$ cat config.mk
export PLATFORM = asap7
export DESIGN_NAME = serial_add_ctrl
export DESIGN_NICKNAME = d
export VERILOG_FILES = /design/src/rtl/serial_add_pkg.sv /design/src/rtl/basic_cell.sv /design/src/rtl/serial_add_ctrl.sv
export SDC_FILE = /design/constraint.sdc
export NUM_CORES = 1
export LEC_CHECK = 0
export ABC_AREA = 1
export BUFFER_PORTS_ARGS = -buffer_cell BUFx2_ASAP7_75t_R
export CAP_MARGIN = 20
export CORE_MARGIN = 2
export CORE_UTILIZATION = 40
export CORNER = TC
export DETAILED_ROUTE_END_ITERATION = 10
export GPL_TIMING_DRIVEN = 1
export PLACE_DENSITY = 0.57
export SLEW_MARGIN = 20
export SYNTH_ARGS = -nofsm -noshare
export SYNTH_HDL_FRONTEND = slang
export SYNTH_HIERARCHICAL = 1
export SYNTH_MINIMUM_KEEP_SIZE = 0
export SYNTH_SLANG_ARGS = --single-unit
$ cat constraint.sdc
# times in ps, capacitances in fF
create_clock -name clk -period 430 [get_ports clk]
set_input_delay 86 -clock clk [delete_from_list [all_inputs] [get_ports clk]]
set_output_delay 86 -clock clk [all_outputs]
set_load 1 [all_outputs]
$ cat src/rtl/serial_add_pkg.sv
// Shared definitions for the bit-serial adder sequencer.
package serial_add_pkg;

  // Default operand/sum width
  localparam int unsigned DefaultWidth = 8;

  // Controller state encoding
  typedef enum logic [1:0] {
    StIdle = 2'd0,
    StRun  = 2'd1,
    StDone = 2'd2
  } state_e;

endpackage

$ cat src/rtl/basic_cell.sv
// Basic_Cell: single-bit full-adder cell producing sum, propagate and generate.
module basic_cell (
  input  logic x,
  input  logic y,
  input  logic c,
  output logic s,
  output logic p,
  output logic g
);

  // Plain full-adder equations
  always_comb begin
    p = x ^ y;
    g = x & y;
    s = p ^ c;
  end

endmodule

$ cat src/rtl/serial_add_ctrl.sv
// Bit-serial adder sequencer: one shared full-adder cell, LSB first, one bit
// per cycle, with start/busy/done handshake and registered results.
module serial_add_ctrl
  import serial_add_pkg::*;
#(
  parameter int unsigned WIDTH = DefaultWidth,
  parameter int unsigned CNT_W = $clog2(WIDTH)
) (
  input  logic             clk,
  input  logic             rst_n,
  input  logic             start,
  input  logic             abort,
  input  logic [WIDTH-1:0] a,
  input  logic [WIDTH-1:0] b,
  input  logic             cin,
  output logic             busy,
  output logic             done,
  output logic [WIDTH-1:0] sum,
  output logic             cout,
  output logic             grp_p,
  output logic             ovf
);

  localparam logic [CNT_W-1:0] LastIdx = CNT_W'(WIDTH - 1);

  state_e             state_q, state_d;
  logic [WIDTH-1:0]   a_q, a_d, b_q, b_d;
  logic [WIDTH-1:0]   acc_q, acc_d;
  logic [WIDTH-1:0]   sum_q, sum_d;
  logic [CNT_W-1:0]   idx_q, idx_d;
  logic               carry_q, carry_d;
  logic               p_acc_q, p_acc_d;
  logic               cout_q, cout_d;
  logic               grp_p_q, grp_p_d;
  logic               ovf_q, ovf_d;

  logic cell_s, cell_p, cell_g;
  logic carry_next;

  basic_cell u_cell (
    .x (a_q[idx_q]),
    .y (b_q[idx_q]),
    .c (carry_q),
    .s (cell_s),
    .p (cell_p),
    .g (cell_g)
  );

  assign carry_next = cell_g | (cell_p & carry_q);

  // Next-state and datapath update for the sequencer
  always_comb begin
    state_d = state_q;
    a_d     = a_q;
    b_d     = b_q;
    acc_d   = acc_q;
    sum_d   = sum_q;
    idx_d   = idx_q;
    carry_d = carry_q;
    p_acc_d = p_acc_q;
    cout_d  = cout_q;
    grp_p_d = grp_p_q;
    ovf_d   = ovf_q;

    unique case (state_q)
      StIdle, StDone: begin
        if (start) begin
          a_d     = a;
          b_d     = b;
          carry_d = cin;
          acc_d   = '0;
          p_acc_d = 1'b1;
          idx_d   = '0;
          state_d = StRun;
        end else begin
          state_d = StIdle;
        end
      end
      StRun: begin
        // abort wins over the last-bit transition and leaves results untouched
        if (abort) begin
          state_d = StIdle;
        end else begin
          acc_d[idx_q] = cell_s;
          carry_d      = carry_next;
          p_acc_d      = p_acc_q & cell_p;
          if (idx_q == LastIdx) begin
            // carry_q here is the carry into the MSB
            state_d = StDone;
            sum_d   = acc_d;
            cout_d  = carry_next;
            grp_p_d = p_acc_q & cell_p;
            ovf_d   = carry_q ^ carry_next;
          end else begin
            idx_d = idx_q + 1'b1;
          end
        end
      end
      default: state_d = StIdle;
    endcase
  end

  // State and datapath registers
  always_ff @(posedge clk or negedge rst_n) begin
    if (!rst_n) begin
      state_q <= StIdle;
      a_q     <= '0;
      b_q     <= '0;
      acc_q   <= '0;
      sum_q   <= '0;
      idx_q   <= '0;
      carry_q <= 1'b0;
      p_acc_q <= 1'b0;
      cout_q  <= 1'b0;
      grp_p_q <= 1'b0;
      ovf_q   <= 1'b0;
    end else begin
      state_q <= state_d;
      a_q     <= a_d;
      b_q     <= b_d;
      acc_q   <= acc_d;
      sum_q   <= sum_d;
      idx_q   <= idx_d;
      carry_q <= carry_d;
      p_acc_q <= p_acc_d;
      cout_q  <= cout_d;
      grp_p_q <= grp_p_d;
      ovf_q   <= ovf_d;
    end
  end

  assign busy  = (state_q == StRun);
  assign done  = (state_q == StDone);
  assign sum   = sum_q;
  assign cout  = cout_q;
  assign grp_p = grp_p_q;
  assign ovf   = ovf_q;

endmodule
==> results by group <==
Finish
  • Finished Layout Cells: 404
  • Share of cells above drive strength 1: a little under a quarter
  • Syn-to-layout area delta: 16.6%
  • N_diodes: 0
  • Sequential Area: between 15 and 20 um^2
  • Final net count: roughly 360
  • Area of the multi-input gates: roughly 18 um^2
  • Filler cells: ~520

STA
  • Final hold violations: 0
  • Setup violators final: 0
  • Worst hold margin: roughly 42 ps
  • Final setup skew: approximately 5.7 ps
  • RSZ-0062 raised after global routing: false
  • Fin crit period: between 300 and 400 ps
  • Setup TNS: 0 ps
  • Crit share post-route: a little over four fifths
  • Fmax: around 2.7 GHz
  • Worst Tran Pin Value: approximately 190 ps
  • Slew Limit Fails: 0
  • Worst rel slew slack: approximately two fifths

CTS
  • Clock sink count: 41
  • Post-CTS setup buffers: 0
  • Clk slew on worst S/H paths: between 30 and 40 ps
  • Clock buffer depth: 2
  • CTS Hold Bufs: 0
  • Root Buffer: BUFx2
  • CTS HTree Levels: 2
  • CTS buffer count: 5
  • Post-CTS sizing: 0
  • CTS tree: built
  • Worst-Skew Late Latency: between 50 and 60 ps

Floorplan
  • Row Count: 34
  • Core Footprint: approximately 87 um^2
  • Initial Util: between 40% and 50%
  • I/O pins: 34
  • Die X: approximately 14 um
  • DIE AREA: between 150 and 200 um^2
  • Die Ht: ~14 um

Place
  • Final HPWL DP: about 510 um
  • Routability cong.: between 0.5 and 0.6
  • Buffers on Ports: 33
  • Inst Count DP: between 300 and 400

Yosys
  • Synth Flop Type: DFFASRHQNx1
  • Syn avg cell area: around 0.14 um^2
  • Sequential area share after synthesis: ~43%
  • Yosys top cell area share: between 40% and 50%
  • Most common cell in the netlist: DFFASRHQNx1
  • Synth cell count leaders: DFFASRHQNx1, NAND2x1, INVx1, AOI21x1, OAI21x1
  • Synth warnings: 33
  • Synth area leaders: DFFASRHQNx1, AOI21x1, NAND2x1, OAI21x1, NOR2x1
  • Syn Inst Count: roughly 260
  • Mapped Area: 36.5 um^2
  • Asr flop ratio synth: 100%
  • Flops & latches, synth: 41
  • Synth area leader: DFFASRHQNx1
  • Yosys cell types: 24

Drt
  • Via density: ~5.7
  • Post-DRT Antenna Nets: 0
  • Top layer in use: M5
  • DRT M2 WL: 301 um
  • # DRC: 0
  • Via count: approximately 2,300
  • M4 routed WL: around 44 um
  • Drt wl/cell: about 1.7 um
  • Drt first-iter violations: 69
  • Final wirelength: between 600 and 700 um
  • DR pass1 iterations: 4
  • Wire length on M3: approximately 300 um

GRT
  • Largest net degree at the start of global routing: 42
  • Gr usage total: about 4.7%
  • GR Overflow Total: 0
  • Vias in the first global route: roughly 2,200
  • First-pass GRT wire length: between 1 and 1.5 mm

Job
  • Number of max-cap violations: 0

Power
  • LEAKAGE: between 0.02 and 0.03 uW
  • Pwr dens: 15,800 nW/um^2
  • Comb power frac: 60.7%
  • Psw: approximately 330 uW
  • Sw Share: 49.4%
  • Pint: roughly 340 uW
  • Peak VDD IR: 3760 uV
  • Sequential Power Share: between 30% and 40%
  • Clock Power Share: under 10%

Critical path
  • WP data required: roughly 470 ps
  • Critical setup path kind: register to register
  • Worst path cell trace: BUFx3 -> OR2x2 -> AOI21x1 -> OAI21x1 -> NAND2x1 -> XOR2x2 -> XOR2x1 -> INVx1 -> NAND3x1 -> OAI21x1 -> AOI21x1
  • Crit Path Max Fanout: 24
  • Worst setup SP type: register
  • CP Data Arrival Time: roughly 400 ps
  • Slowest cell on the critical path: DFFASRHQNx1
  • Crit. End Element: register
  • Slowest Stage Delay on Critical Path: a little over 60 ps

Hold path
  • Hold Crit Class: input pin to register

Status
  • Status: complete, no violations
## critical path: cells and delay by family, from the launching register on
kind	cells	cell delay, ps
AND/OR/NAND/NOR	3	77
AO/OA/AOI/OAI	4	63
flip-flops	1	61
XOR/XNOR	2	66
buffers and inverters	2	72
## cells in the final DEF, fill, tap and decap left out, drive strengths merged
cell type  netlist  final
OR2              8      8
AND2             3      3
NAND2           44     44
NOR2            22     22
OAI21           26     26
INV             40     42
XOR2             3      3
NAND3            5      5
AND3             8      8
AOI21           30     30
BUF             12     44
NOR3             1      1
TIEHI            1     41
DFFASRHQN       41     41
AO21            18     18
## sequential cells by signal, indices dropped and copies added (netlist names)
| signal | flops |
|---|---|
| idx_q | 3 |
| state_q | 2 |
| carry_q | 1 |
| sum | 8 |
| p_acc_q | 1 |
| a_q | 8 |
| cout | 1 |
| grp_p | 1 |
| b_q | 8 |
| acc_q | 7 |
| ovf | 1 |
## path summary, 6_finish.rpt
| path | depth (start not counted) | slack, ps | end | startpoint |
|---|---|---|---|---|
| max | 11 | 65 | sum[3] | idx_q[0] |
| min | 2 | 42 | a_q[7] | a[7] |
| max reg2reg | 11 | 65 | sum[3] | idx_q[0] |
| min reg2reg | 3 | 64 | ovf | ovf |
| max in group asynchronous | 1 | 330 | acc_q[2] | rst_n |
| min in group asynchronous | 1 | 58 | a_q[3] | rst_n |
## cell families after synthesis
group                  Yosys count  share of synthesized area (%)
flip-flops                      41                           42.6
AO/OA/AOI/OAI                   74                           22.2
other                            1                          0.120
XOR/XNOR                         3                           1.36
buffers and inverters           52                           8.66
AND/OR/NAND/NOR                 91                           25.1
## stage by stage
stage	instance area [um^2]	power (uW)	util [%]	setup slack (ps)
floorplan	38.3	562	-	44.4
global placement	41.9	618	48.3	71.9
detailed placement	41.9	619	48.3	69.9
CTS	42.6	678	49.1	66.6
global route	42.6	705	49.1	47.3
finish	42.6	672	49.1	65.1
## power by group through the flow
stage	registers (uW)	logic [uW]	clock network, uW
3_3_place_gp	207	411	0
3_5_place_dp	207	412	0
5_1_grt	206	434	65.4
6_report	203	408	61.0
2_1_floorplan	196	366	0
4_1_cts	203	413	61.8
## layer usage
metal	vias to the layer above	global-route usage, %
M1	923	-
M2	1290	11.2
M3	74	8.31
M4	24	1.79
M5	0	1.81
M6	0	0
M7	-	0
## final cells by class
class / instances / area share [%]
timing repair buffer: 38 / 6.68
tap: 68 / 4.66
sequential: 41 / 36.5
clock inverter: 2 / 0.377
multi-input combinational: 168 / 41.7
inverter: 40 / 4.59
clock buffer: 6 / 1.27
tie: 41 / 4.21
Note: power is estimated with default switching activity, not from simulation.
